`src/rtl/mem_bus_arbiter.sv`:
```
// mem_bus_arbiter: shares one memory port between an instruction-fetch
// requester (i_*) and a load/store requester (d_*).
//   clk, rst      : clock, asynchronous active-high reset
//   i_req/i_addr  : fetch request        -> i_gnt, i_rvalid, i_rdata
//   d_req/d_we/d_addr/d_wdata/d_be : data request -> d_gnt, d_rvalid, d_rdata
//   m_*           : memory request (m_req/m_ready handshake), in-order m_rvalid/m_rdata
//   busy          : transactions outstanding; err : sticky response-without-request flag
// Grants and response routing are combinational (zero added latency).
module mem_bus_arbiter #(
  parameter int unsigned DEPTH    = 2,
  parameter int unsigned MAX_WAIT = 4
) (
  input  logic        clk,
  input  logic        rst,
  input  logic        i_req,
  input  logic [31:0] i_addr,
  output logic        i_gnt,
  output logic        i_rvalid,
  output logic [31:0] i_rdata,
  input  logic        d_req,
  input  logic        d_we,
  input  logic [31:0] d_addr,
  input  logic [31:0] d_wdata,
  input  logic [3:0]  d_be,
  output logic        d_gnt,
  output logic        d_rvalid,
  output logic [31:0] d_rdata,
  output logic        m_req,
  output logic        m_we,
  output logic [31:0] m_addr,
  output logic [31:0] m_wdata,
  output logic [3:0]  m_be,
  input  logic        m_ready,
  input  logic        m_rvalid,
  input  logic [31:0] m_rdata,
  output logic        busy,
  output logic        err
);

  localparam int unsigned PTR_W = (DEPTH > 2) ? 2 : 1;
  localparam int unsigned CNT_W = 3;
  localparam logic [3:0]  MAX_W = 4'(MAX_WAIT);

  logic [DEPTH-1:0] r_owner;   // owner FIFO storage: 0 = fetch, 1 = data
  logic [PTR_W-1:0] r_wr_ptr;
  logic [PTR_W-1:0] r_rd_ptr;
  logic [CNT_W-1:0] r_count;
  logic [3:0]       r_starve;
  logic             r_err;

  logic w_full;
  logic w_block;
  logic w_sel_fetch;
  logic w_push;
  logic w_pop;
  logic w_head;

  // Full FIFO only blocks when no response frees a slot this same cycle.
  assign w_full      = (r_count == CNT_W'(DEPTH));
  assign w_block     = w_full && !m_rvalid;
  assign w_sel_fetch = i_req && (!d_req || (r_starve == MAX_W));
  assign w_push      = m_req && m_ready;
  assign w_pop       = !rst && m_rvalid && (r_count != '0);
  assign w_head      = r_owner[r_rd_ptr];

  // Request mux, grants and response routing.
  always_comb begin
    m_req    = 1'b0;
    m_we     = 1'b0;
    m_addr   = '0;
    m_wdata  = '0;
    m_be     = '0;
    i_gnt    = 1'b0;
    d_gnt    = 1'b0;
    i_rvalid = 1'b0;
    d_rvalid = 1'b0;
    if (!rst && (i_req || d_req) && !w_block) begin
      m_req = 1'b1;
      if (w_sel_fetch) begin
        m_addr = i_addr;
        m_be   = 4'hF;
        i_gnt  = m_ready;
      end else begin
        m_we    = d_we;
        m_addr  = d_addr;
        m_wdata = d_wdata;
        m_be    = d_be;
        d_gnt   = m_ready;
      end
    end
    if (w_pop) begin
      i_rvalid = !w_head;
      d_rvalid = w_head;
    end
  end

  assign i_rdata = m_rdata;
  assign d_rdata = m_rdata;
  assign busy    = (r_count != '0);
  assign err     = r_err;

  // Owner FIFO, outstanding count, starvation counter and error flag.
  always_ff @(posedge clk or posedge rst) begin
    if (rst) begin
      r_owner  <= '0;
      r_wr_ptr <= '0;
      r_rd_ptr <= '0;
      r_count  <= '0;
      r_starve <= '0;
      r_err    <= 1'b0;
    end else begin
      if (w_push) begin
        r_owner[r_wr_ptr] <= !w_sel_fetch;
        r_wr_ptr <= (r_wr_ptr == PTR_W'(DEPTH - 1)) ? '0 : r_wr_ptr + PTR_W'(1);
      end
      if (w_pop) begin
        r_rd_ptr <= (r_rd_ptr == PTR_W'(DEPTH - 1)) ? '0 : r_rd_ptr + PTR_W'(1);
      end
      r_count <= r_count + CNT_W'(w_push) - CNT_W'(w_pop);
      if (m_rvalid && (r_count == '0)) begin
        r_err <= 1'b1;
      end
      if (!i_req || (w_push && w_sel_fetch)) begin
        r_starve <= '0;
      end else if (w_push && (r_starve != MAX_W)) begin
        r_starve <= r_starve + 4'd1;
      end
    end
  end

endmodule

```
`config.mk`:
```
export PLATFORM = asap7
export DESIGN_NAME = mem_bus_arbiter
export DESIGN_NICKNAME = d
export VERILOG_FILES = /design/src/rtl/mem_bus_arbiter.sv
export SDC_FILE = /design/constraint.sdc
export NUM_CORES = 1
export LEC_CHECK = 0
export ABC_AREA = 1
export BUFFER_PORTS_ARGS = -buffer_cell BUFx2_ASAP7_75t_R
export CAP_MARGIN = 20
export CORE_MARGIN = 1
export CORE_UTILIZATION = 37
export CORNER = BC
export DETAILED_ROUTE_END_ITERATION = 10
export PLACE_DENSITY = 0.86
export RECOVER_POWER = 25
export SYNTH_ARGS = -nofsm -noshare
export SYNTH_HDL_FRONTEND = slang
export SYNTH_SLANG_ARGS = --single-unit
```
`constraint.sdc`:
```
# times in ps, capacitances in fF
create_clock -name clk -period 440 [get_ports clk]
set_input_delay 88 -clock clk [delete_from_list [all_inputs] [get_ports clk]]
set_output_delay 88 -clock clk [all_outputs]
set_load 5 [all_outputs]
```
After elaboration in Yosys (flattened, before gate mapping)
Cells that the tools add are included.

Order comparisons: 3. Add/sub/neg operators: 5. Reduce and logical (&&, ||, !) cells: 24. Equal/unequal tests: 3. Muxes and demuxes: 24.

Operators with widths (number): 32-bit two-way mux (4); 4-bit two-way mux (4); 1-bit two-way mux (14); 1-bit logical AND (11); 1-bit zero test (7); 4-bit by 1-bit adder with 4-bit output (second input constant) (1); 4-bit by 3-bit == test with 1-bit output (second input constant) (1); 1-bit by 2-bit less-than comparator with 1-bit output (second input constant) (2); 4-bit by 3-bit != test with 1-bit output (second input constant) (1); 3-bit by 1-bit adder with 3-bit output (1); 3-bit by 2-bit == test with 1-bit output (second input constant) (1); 3-bit zero test (1); 1-bit logical OR (3); 3-bit nonzero test (1); 3-bit by 1-bit subtractor with 3-bit output (1); 1-bit adder (second input constant) (2); 2-bit bitwise mux (1); 2-bit nonzero test (1); 1-bit demux with 1-bit select (1); 1-bit greater-or-equal comparator (second input constant) (1).

Word-level logic and storage cells: 65. Output and inout bits: 140. Register bits: 12. Bits of input ports: 139.

Logic depth before layout (Yosys ltp)
Gate-level depths: netlist of the first run.

Word-level depth: 9. Gate-level depth with buffers: 10. Gate-level depth less buffers: 10.

Least setup slack after synthesis of the first run
No wires, ideal clock.

Path kind: input-to-output. From: input port rst. To: output port m_addr[29]. Arrival: 204.5 ps. Path slack: 147.5 ps. Data required time: 352.0 ps. Stages on the path: 8. Buffers on the path: 1. Cell sequence: INVx3 OAI21x1 INVx1 NAND2x1 INVx2 BUFx3 OA21x2 OA21x2.

Word-level cells in the longest chain between the ends: 4.

RTL lines: start, declared (line 14) `input logic rst,`; 1-bit zero test (no line); 1-bit logical AND (2 in a row) (line 77) `if (!rst && (i_req || d_req) && !w_block) begin`; 32-bit two-way mux (line 77); end, declared (line 30) `output logic [31:0] m_addr,`.

No other way between the ends.

Worst setup path in the final report of the first run
From: input port rst. To: output port m_addr[28].

The elaborated chain is that of the path after synthesis.

==> reports/summary.log, run 1 <==
INFO  status         status=finished clean
INFO  finish         finish.net_count=529
INFO  setup_path     endpoint_kind=output port
INFO  drt            drt_pass1_iterations=2
INFO  sta            final-hold-violation-count=0
INFO  logic_synthesis post_synth_num_cell_types=24
INFO  sta            fmaxAchievable=2517MHz
INFO  clock_tree     cts.reportedPaths.clkPinSlew=15ps
INFO  sta            setup_ws=42.74ps
INFO  sta            min_period=397.3ps
INFO  floorplanning  io_pins=279
INFO  power_and_ir_drop lkg_pwr=22.40nW
INFO  finish         multiInputGateArea=15.40um2
INFO  sta            worst-slew-pin-transition=113.0ps
INFO  sta            aggregate_negative_setup_slack=0ps
INFO  drt            route.final.wire_length=906um
INFO  floorplanning  die_width=10.62um
INFO  finish         final.fill_count=389
INFO  finish         final_layout_size_suffix_gt1_frac=0.7080
INFO  placement      place.detailed.hpwl=783.8um
INFO  drt            routed-wl-m3=351um
INFO  drt            wl_m2=259um
INFO  worst_hold_path timing.hold.worst_path_depth=1
INFO  global_route   grt.total_usage=0.08929
INFO  logic_synthesis yosysTopAreaCell=OA21x2_ASAP7_75t_R
INFO  clock_tree     tritoncts_num_sinks=12
INFO  clock_tree     number_of_buffers_inserted_by_hold_repair_at_cts=0
INFO  setup_path     timing.setup.critical_path_class=in2out
INFO  setup_path     timing.critical_path.fanout_max=29
INFO  placement      gp_congestion=0.5396
INFO  drt            vias=2787
INFO  clock_tree     worst_skew_pair.late_latency=29ps
INFO  clock_tree     cts_made_buffers=3
INFO  floorplanning  core=71.86um2
INFO  clock_tree     cts_post_setup_buffers_inserted=0
INFO  sta            finalCritPeriodShare=0.9029
INFO  drt            route.detailed.vias_per_inst=6.207
INFO  power_and_ir_drop peak_supply_drop=0.001810V
INFO  clock_tree     ctsHtreeMaxLevel=1
INFO  sta            finalSetupViolations=0
INFO  sta            skew=1.360ps
INFO  finish         final-seq-area=4.549um2
INFO  global_route   grt_max_degree=41
INFO  global_route   grt_first_pass_wirelength=1.293mm
INFO  sta            max-slew-margin-rel=0.6468
INFO  logic_synthesis ys.warnings.count=1
INFO  logic_synthesis synth_area_leaders=OA21x2_ASAP7_75t_R (26%), BUFx2_ASAP7_75t_R (19%), DFFASRHQNx1_ASAP7_75t_R (17%)
INFO  floorplanning  initial_utilization=0.3826
INFO  sta            setup_repair_after_global_routing_missed_its_margin=no
INFO  floorplanning  die_h=10.62um
INFO  sta            finalMaxSlewViolations=0
INFO  placement      io_buffers=182
INFO  logic_synthesis yosys_register_bits=12
INFO  drt            post-route-drc-count=0
INFO  drt            m4_wirelength=150um
INFO  global_route   first_global_vias=2710
INFO  drt            routedWlPerCell=2.018um
INFO  setup_path     cp-start-kind=input pin
INFO  floorplanning  die-area=112.8um2
INFO  setup_path     critical_path_rt=352ps
INFO  floorplanning  core.rowCount=31
INFO  logic_synthesis post-synth-top-area-fraction=0.2598
INFO  worst_hold_path holdCritPathClass=reg2reg
INFO  setup_path     crit_arrival=309ps
INFO  finish         num_antenna_cells=0
INFO  clock_tree     cts_resized=0
INFO  logic_synthesis post_synth.cell_area_avg=0.1018um2
INFO  setup_path     reg2reg_depth=8
INFO  finish         area_growth=35.37%
INFO  clock_tree     cts.root.buffer_cell=BUFx2_ASAP7_75t_R
INFO  clock_tree     tritoncts=built
INFO  clock_tree     max-clock-path-buffers=2
INFO  placement      dp_worst_setup_slack=76.70ps
INFO  logic_synthesis synthCells=270
INFO  drt            antenna_violating_nets_post_route=0
INFO  power_and_ir_drop power.density=8675nW/um2
INFO  logic_synthesis synth_seq_area_share=0.1654
INFO  drt            detail_route.iter0.violations=97
INFO  logic_synthesis syn_area=27.50um2
INFO  global_route   globalRoute.totalOverflow=0
INFO  flow_run       maxCapViolations=0
INFO  power_and_ir_drop power.total=0.3229mW
per-layer routing:
metal	track usage	vias up	share of wire
M4	0.04717	177	0.17
M3	0.1576	242	0.39
M2	0.1627	1280	0.29
M5	0.06720	43	0.14
M6	0.01624	0	0.014
M7	0	-	0
M1	-	1045	-
where the power goes:
group | total (mW) | switching, mW | leakage [nW] | internal (mW)
logic | 0.230 | 0.117 | 20.9 | 0.113
clock network | 0.0215 | 0.0123 | 0.130 | 0.00921
registers | 0.0712 | 0.0121 | 1.37 | 0.0591
final cells by class:
type,count,share of cell area
multi-input combinational,153,0.4136
timing repair buffer,186,0.3690
sequential,12,0.1222
tap,62,0.04857
inverter,21,0.02664
tie,12,0.01410
clock buffer,3,0.005875
worst max-delay path, stage by stage:
cell                 delay [ps]
BUFx2_ASAP7_75t_R            11
INVx1_ASAP7_75t_R            38
OAI21x1_ASAP7_75t_R          21
INVx1_ASAP7_75t_R            12
NAND2x1_ASAP7_75t_R          11
INVx2_ASAP7_75t_R            28
BUFx6f_ASAP7_75t_R           26
OA21x2_ASAP7_75t_R           21
OA21x2_ASAP7_75t_R           16
BUFx2_ASAP7_75t_R            19
through the flow:
stage                     utilization  cells  instance area, um2  hold WS (ps)
after floorplan                     -    281               27.98         39.13
after global placement         0.5153    446               37.03         40.75
after detailed placement       0.5153    446               37.03         41.46
after CTS                      0.5184    449               37.25         41.54
after global routing           0.5180    449               37.22         42.64
final                          0.5180    449               37.22         42.47
cell usage after synthesis, drive strengths merged:
library cell,number
BUF,83
OA21,70
AND3,34
INV,21
NAND2,16
DFFASRHQN,12
NOR2,8
AND2,4
AOI21,4
OAI21,4
XOR2,4
AO21,3
XNOR2,2
AOI211,1
FA,1
OAI22,1
OR3,1
TIEHI,1
state kept, by name (all words and copies together) (netlist names):
register and count:
r_owner 2, err 1, r_wr_ptr 1, r_rd_ptr 1, r_count 3, r_starve 4
logic make-up (layout without fill, tap and decap cells):
group,count (synthesis),after routing,synth area share
AND/OR/NAND/NOR,63,63,0.2025
flip-flops,12,12,0.1654
other,1,12,0.001591
AO/OA/AOI/OAI,83,83,0.3150
buffers and inverters,104,210,0.2731
XOR/XNOR,6,6,0.03499
adder cells (fa/ha/maj),1,1,0.007423
cells in the final DEF, fill, tap and decap left out:
cell                     synthesis  layout
AND2x2_ASAP7_75t_R               3       3
AND2x4_ASAP7_75t_R               1       1
AND3x1_ASAP7_75t_R              34      34
AO21x1_ASAP7_75t_R               3       3
AOI211x1_ASAP7_75t_R             1       1
AOI21x1_ASAP7_75t_R              4       4
BUFx2_ASAP7_75t_R               71     185
BUFx3_ASAP7_75t_R                6       2
BUFx6f_ASAP7_75t_R               3       2
DFFASRHQNx1_ASAP7_75t_R         12      12
FAx1_ASAP7_75t_R                 1       1
INVx1_ASAP7_75t_R               15      16
INVx2_ASAP7_75t_R                5       5
NAND2x1_ASAP7_75t_R             16      16
NOR2x1_ASAP7_75t_R               8       8
OA21x2_ASAP7_75t_R              70      70
OAI21x1_ASAP7_75t_R              4       4
OAI22x1_ASAP7_75t_R              1       1
OR3x1_ASAP7_75t_R                1       1
TIEHIx1_ASAP7_75t_R              1      12
XNOR2x2_ASAP7_75t_R              2       2
XOR2x2_ASAP7_75t_R               4       4
worst paths after layout:
path	slack (ps)	to	from
max reg2reg	183	r_count[2]	r_count[1]
min	42	r_starve[1]	r_starve[1]
min in group asynchronous	75	r_count[0]	rst
max in group asynchronous	349	r_starve[2]	rst
min reg2reg	42	r_starve[1]	r_starve[1]
max	43	m_addr[28]	rst
(Power assumes the default switching activity.)
==> inputs of run 2 (changes only) <==
- CORE_ASPECT_RATIO: default -> 0.9
==> reports/summary.log, run 2 (synthesis results as in run 1) <==
INFO  floorplanning  die_h=10.18um [-4.2%]
INFO  clock_tree     cts_resized=0 [unchanged]
INFO  clock_tree     cts_made_buffers=3 [unchanged]
INFO  placement      gp_congestion=0.5697 [+5.6%]
INFO  sta            min_period=388.8ps [-8.479 ps]
INFO  finish         final_layout_size_suffix_gt1_frac=0.7103 [+0.002246]
INFO  drt            routedWlPerCell=2.029um [+0.56%]
INFO  finish         num_antenna_cells=0 [unchanged]
INFO  sta            fmaxAchievable=2572MHz [+2.2%]
INFO  floorplanning  initial_utilization=0.3894 [+0.006795]
INFO  finish         layout.core_utilization=0.5296 [+0.01167]
INFO  drt            route.detailed.vias_per_inst=6.266 [+0.94%]
INFO  sta            finalSetupViolations=0 [unchanged]
INFO  drt            routed-wl-m3=392um [+12%]
INFO  finish         max_flop_register=r_starve
INFO  finish         finish.net_count=531 [+0.38%]
INFO  placement      io_buffers=182 [unchanged]
INFO  placement      placed_cells=444 [-0.45%]
INFO  clock_tree     tritoncts=built
INFO  clock_tree     number_of_buffers_inserted_by_hold_repair_at_cts=0 [unchanged]
INFO  finish         final_cell_mix=BUFx2_ASAP7_75t_R (185), OA21x2_ASAP7_75t_R (70), AND3x1_ASAP7_75t_R (34)
INFO  finish         post_layout_nonfiller_instances=448 [-0.22%]
INFO  clock_tree     ctsHtreeMaxLevel=1 [unchanged]
INFO  setup_path     critical_path.reg2reg.startpoint=r_count[1]
INFO  placement      place.detailed.hpwl=801.5um [+2.3%]
INFO  setup_path     timing.critical_path.max_delay_family=buffers and inverters
INFO  global_route   globalRoute.totalOverflow=0 [unchanged]
INFO  setup_path     path_buf_inv=6 [unchanged]
INFO  drt            detail_route.iter0.violations=71 [-27%]
INFO  setup_path     endpoint_kind=output port
INFO  global_route   grt_max_degree=40 [-2.4%]
INFO  global_route   first_global_vias=2769 [+2.2%]
INFO  finish         final_area=37.40um2 [+0.47%]
INFO  setup_path     worst-r2r-setup-slack=209ps [+27 ps]
INFO  power_and_ir_drop peak_supply_drop=0.001645V [-9.1%]
INFO  worst_hold_path timing.hold.worst_path_depth=1 [unchanged]
INFO  clock_tree     max-clock-path-buffers=2 [unchanged]
INFO  sta            max-slew-margin-rel=0.6809 [+0.03407]
INFO  setup_path     rr_endpoint=r_count[2]
INFO  placement      place_area=37.03um2 [unchanged]
INFO  setup_path     timing.setup.critical_path_class=in2out
INFO  worst_hold_path worst_hold_path.endpoint=r_starve[1]
INFO  sta            finalCritPeriodShare=0.8836 [-0.01927]
INFO  sta            worst-slew-pin-transition=102.1ps [-10.90 ps]
INFO  setup_path     timing.critical_path.fanout_max=24 [-17%]
INFO  setup_path     reg2reg_depth=9 [+1]
INFO  drt            post-route-drc-count=0 [unchanged]
INFO  sta            setup_ws=51.22ps [+8.479 ps]
INFO  setup_path     cp-start-kind=input pin
INFO  floorplanning  core.rowCount=29 [-6.5%]
INFO  setup_path     cpMaxStageDelayCell=INVx1_ASAP7_75t_R
INFO  sta            final-hold-violation-count=0 [unchanged]
INFO  setup_path     list_of_cells_traversed_by_the_critical_path=BUFx2 -> INVx1 -> OAI21x1 -> INVx1 -> NAND2x1 -> INVx2 -> BUFx3 -> OA21x2 -> OA21x2 -> BUFx2
INFO  flow_run       maxCapViolations=0 [unchanged]
INFO  sta            setup_repair_after_global_routing_missed_its_margin=no
INFO  sta            aggregate_negative_setup_slack=0ps [unchanged]
INFO  power_and_ir_drop lkg_pwr=22.63nW [+1.0%]
INFO  setup_path     critical_path_rt=352ps [about the same]
INFO  clock_tree     cts_post_setup_buffers_inserted=0 [unchanged]
INFO  worst_hold_path holdCritPathClass=reg2reg
INFO  drt            antenna_violating_nets_post_route=0 [unchanged]
INFO  floorplanning  io_pins=279 [unchanged]
INFO  clock_tree     tritoncts_num_sinks=12 [unchanged]
INFO  clock_tree     worst_skew_pair.late_latency=29ps [about the same]
INFO  sta            finalMaxSlewViolations=0 [unchanged]
INFO  finish         area_growth=36.00%
INFO  placement      dp_worst_setup_slack=80.82ps [+4.123 ps]
INFO  floorplanning  core=70.61um2 [-1.7%]
INFO  drt            drt_pass1_iterations=3 [+1]
INFO  drt            route.final.wire_length=909um [+0.33%]
INFO  drt            wl_m2=271um [+4.6%]
INFO  finish         number_of_flip_flops_in_the_largest_register=4 [unchanged]
INFO  worst_hold_path holdCritStartpoint=r_starve[1]
INFO  drt            m4_wirelength=115um [-23%]
INFO  finish         reg.largest.list=r_starve: 4 flops, r_count: 3 flops, r_owner: 2 flops
INFO  global_route   grt.total_usage=0.09387 [+0.004575]
INFO  drt            vias=2807 [+0.72%]
INFO  sta            skew=1.746ps [+0.3860 ps]
INFO  finish         most_common_cell_after_layout_fill_and_taps_aside=BUFx2_ASAP7_75t_R
INFO  global_route   grt_first_pass_wirelength=1.361mm [+5.3%]
INFO  floorplanning  die_width=11.09um [+4.4%]
INFO  clock_tree     cts.reportedPaths.clkPinSlew=16ps [about the same]
INFO  floorplanning  die-area=112.8um2 [about the same]
INFO  status         status=finished clean
INFO  setup_path     crit_arrival=301ps [-8 ps]
INFO  setup_path     worst_path_largest_cell_delay=38ps [about the same]
INFO  clock_tree     cts.root.buffer_cell=BUFx2_ASAP7_75t_R
INFO  power_and_ir_drop power.density=8948nW/um2 [+3.2%]
-- run 2: worst max-delay path by stage --
| stage | start | end | slack (ps) | cells past startpoint |
|---|---|---|---|---|
| detailed placement | rst | m_addr[2] | 81 | 10 |
| CTS | rst | m_addr[2] | 81 | 10 |
| floorplan | rst | m_addr[29] | 148 | 8 |
| finish | rst | m_addr[2] | 51 | 10 |
| global route | rst | m_addr[2] | 39 | 10 |
| global placement | rst | m_addr[5] | 83 | 10 |
-- run 2: per-stage QoR --
stage	hold WS [ps]	power, mW
after global routing	42.03	0.3456
after floorplan	39.13	0.2776
after global placement	40.66	0.3011
after CTS	40.98	0.3360
after detailed placement	40.97	0.3042
final	41.04	0.3347
-- run 2: where the power goes --
| group | switching, mW | total (mW) | internal, mW |
|---|---|---|---|
| Sequential | 0.0123 | 0.0713 | 0.0591 |
| Combinational | 0.118 | 0.231 | 0.113 |
| Clock | 0.0129 | 0.0323 | 0.0193 |
| Total | 0.143 | 0.335 | 0.191 |
-- run 2: area by class of cell --
cell class	instances	area (um2)
inverters	21	0.9914
fillers	430	33.21
well taps	58	1.691
tie cells	12	0.5249
repair buffers	188	13.85
multi-input cells	153	15.40
clock buffers	4	0.3937
flip-flops and latches	12	4.549
-- run 2: per-layer routing --
layer | track usage | part of all wire | up-vias
M1 | - | - | 1050
M2 | 0.1714 | 0.30 | 1301
M3 | 0.1808 | 0.43 | 242
M4 | 0.03824 | 0.13 | 176
M5 | 0.06216 | 0.13 | 36
M6 | 0.01712 | 0.017 | 2
M7 | 0 | 0 | -
==> inputs of run 3 (changes only) <==
- REMOVE_ABC_BUFFERS: default -> 1
- SKIP_CTS_REPAIR_TIMING: default -> 1
==> reports/summary.log, run 3 (synthesis results as in run 1) <==
INFO  status         status=finished clean
INFO  sta            aggregate_negative_setup_slack=0ps [unchanged]
INFO  finish         final_cell_mix=BUFx2_ASAP7_75t_R (185), OA21x2_ASAP7_75t_R (70), AND3x1_ASAP7_75t_R (34)
INFO  finish         num_antenna_cells=0 [unchanged]
INFO  clock_tree     tritoncts=built
INFO  drt            route.final.wire_length=1.487mm [+64%]
INFO  power_and_ir_drop lkg_pwr=22.69nW [+0.28%]
INFO  setup_path     timing.setup.critical_path_class=in2out
INFO  worst_hold_path holdCritPathClass=reg2reg
INFO  sta            min_period=385.0ps [-3.750 ps]
INFO  setup_path     endpoint_kind=output port
INFO  power_and_ir_drop power.total=0.3377mW [+0.90%]
INFO  clock_tree     worst_skew_pair.late_latency=30ps [about the same]
INFO  drt            route.detailed.vias_per_inst=6.725 [+7.3%]
INFO  drt            vias=3006 [+7.1%]
INFO  sta            fmaxAchievable=2597MHz [+0.97%]
INFO  floorplanning  die_width=11.09um [unchanged]
INFO  finish         finish.net_count=530 [-0.19%]
INFO  drt            routedWlPerCell=3.327um [+64%]
INFO  drt            antenna_violating_nets_post_route=0 [unchanged]
INFO  floorplanning  die_h=10.18um [unchanged]
INFO  flow_run       maxCapViolations=0 [unchanged]
INFO  drt            detail_route.iter0.violations=120 [+69%]
INFO  drt            drt_pass1_iterations=4 [+1]
INFO  placement      gp_congestion=0.6413 [+13%]
INFO  sta            setup_repair_after_global_routing_missed_its_margin=no
INFO  global_route   globalRoute.totalOverflow=0 [unchanged]
INFO  setup_path     worst_path_largest_cell_delay=38ps [about the same]
INFO  drt            m4_wirelength=285um [+150%]
INFO  finish         reg.largest.list=r_starve: 4 flops, r_count: 3 flops, r_owner: 2 flops
INFO  sta            finalSetupViolations=0 [unchanged]
INFO  placement      io_buffers=182 [unchanged]
INFO  finish         max_flop_register=r_starve
INFO  sta            worst-slew-pin-transition=107.2ps [+5.054 ps]
INFO  worst_hold_path timing.hold.worst_path_depth=1 [unchanged]
INFO  clock_tree     ctsHtreeMaxLevel=1 [unchanged]
INFO  setup_path     timing.critical_path.fanout_max=28 [+17%]
INFO  power_and_ir_drop peak_supply_drop=0.001763V [+7.2%]
INFO  clock_tree     cts.reportedPaths.clkPinSlew=17ps [about the same]
INFO  global_route   grt.total_usage=0.1533 [+0.05940]
INFO  sta            final-hold-violation-count=0 [unchanged]
INFO  sta            finalCritPeriodShare=0.8751 [-0.008524]
INFO  floorplanning  io_pins=279 [unchanged]
INFO  global_route   first_global_vias=2974 [+7.4%]
INFO  setup_path     reg2reg_depth=9 [unchanged]
INFO  floorplanning  core.rowCount=29 [unchanged]
INFO  floorplanning  die-area=112.8um2 [unchanged]
INFO  power_and_ir_drop power.density=9022nW/um2 [+0.82%]
INFO  drt            routed-wl-m3=440um [+12%]
INFO  sta            max-slew-margin-rel=0.6651 [-0.01579]
INFO  global_route   grt_first_pass_wirelength=1.958mm [+44%]
INFO  finish         area_growth=36.11% [about the same]
INFO  clock_tree     max-clock-path-buffers=2 [unchanged]
INFO  setup_path     cp-start-kind=input pin
INFO  clock_tree     cts_made_buffers=3 [unchanged]
INFO  drt            post-route-drc-count=0 [unchanged]
INFO  finish         most_common_cell_after_layout_fill_and_taps_aside=BUFx2_ASAP7_75t_R
INFO  sta            skew=2.174ps [+0.4283 ps]
INFO  global_route   grt_max_degree=41 [+2.5%]
INFO  setup_path     path_buf_inv=6 [unchanged]
INFO  setup_path     worstSetupPathDepth=10 [unchanged]
INFO  setup_path     cpMaxStageDelayCell=INVx1_ASAP7_75t_R
INFO  finish         final_layout_size_suffix_gt1_frac=0.7095 [-0.0007448]
INFO  finish         number_of_flip_flops_in_the_largest_register=4 [unchanged]
INFO  drt            wl_m2=348um [+28%]
INFO  setup_path     crit_arrival=297ps [-4 ps]
INFO  clock_tree     cts.root.buffer_cell=BUFx2_ASAP7_75t_R
INFO  clock_tree     tritoncts_num_sinks=12 [unchanged]
INFO  placement      place.detailed.hpwl=1.341mm [+67%]
INFO  setup_path     timing.critical_path.max_delay_family=buffers and inverters
INFO  sta            finalMaxSlewViolations=0 [unchanged]
INFO  setup_path     list_of_cells_traversed_by_the_critical_path=BUFx2 -> INVx1 -> OAI21x1 -> INVx1 -> NAND2x1 -> INVx2 -> BUFx6f -> OA21x2 -> OA21x2 -> BUFx2
INFO  floorplanning  core=70.61um2 [unchanged]
INFO  setup_path     critical_path_rt=352ps [about the same]
INFO  drt            uppermost_routed_layer=M7
INFO  floorplanning  initial_utilization=0.3894 [unchanged]
run 3: cell count changes in the layout (fill, tap and decap cells not counted):
cell	delta
BUFx3_ASAP7_75t_R	-3
BUFx6f_ASAP7_75t_R	+2
run 3: report_power, final:
part           switching (mW)  internal [mW]  total, mW
registers              0.0124         0.0591     0.0715
logic                   0.120          0.113      0.234
clock network          0.0133         0.0193     0.0326
run 3: per-layer routing:
metal  GRT usage  vias to the layer above
M1             -                     1048
M6       0.04795                       12
M3        0.2018                      311
M5        0.2164                       36
M2        0.2132                     1379
M4        0.1351                      220
M7             0                        -
run 3: final timing paths:
kind	to	from	slack, ps
max	m_addr[17]	rst	55
min	r_starve[1]	r_starve[1]	42
max reg2reg	r_count[2]	r_count[1]	211
min reg2reg	r_starve[1]	r_starve[1]	42
max in group asynchronous	r_rd_ptr	rst	347
min in group asynchronous	r_count[0]	rst	74
run 3: final cells by class:
| type | count | area, um2 |
|---|---|---|
| Sequential cell | 12 | 4.549 |
| Tap cell | 58 | 1.691 |
| Timing Repair Buffer | 187 | 13.88 |
| Inverter | 21 | 0.9914 |
| Fill cell | 422 | 33.18 |
| Multi-Input combinational cell | 153 | 15.40 |
| Clock buffer | 4 | 0.3937 |
| Tie cell | 12 | 0.5249 |
run 3: stage by stage:
stage | cell area [um2] | setup WS [ps] | utilization | instances | hold slack (ps)
floorplan | 21.49 | 16.72 | - | 198 | 39.13
global placement | 37.06 | 89.07 | 0.5249 | 443 | 40.90
detailed placement | 37.06 | 86.65 | 0.5249 | 443 | 41.08
CTS | 37.46 | 86.33 | 0.5305 | 447 | 41.45
global route | 37.43 | 46.44 | 0.5300 | 447 | 42.35
finish | 37.43 | 54.97 | 0.5300 | 447 | 41.57
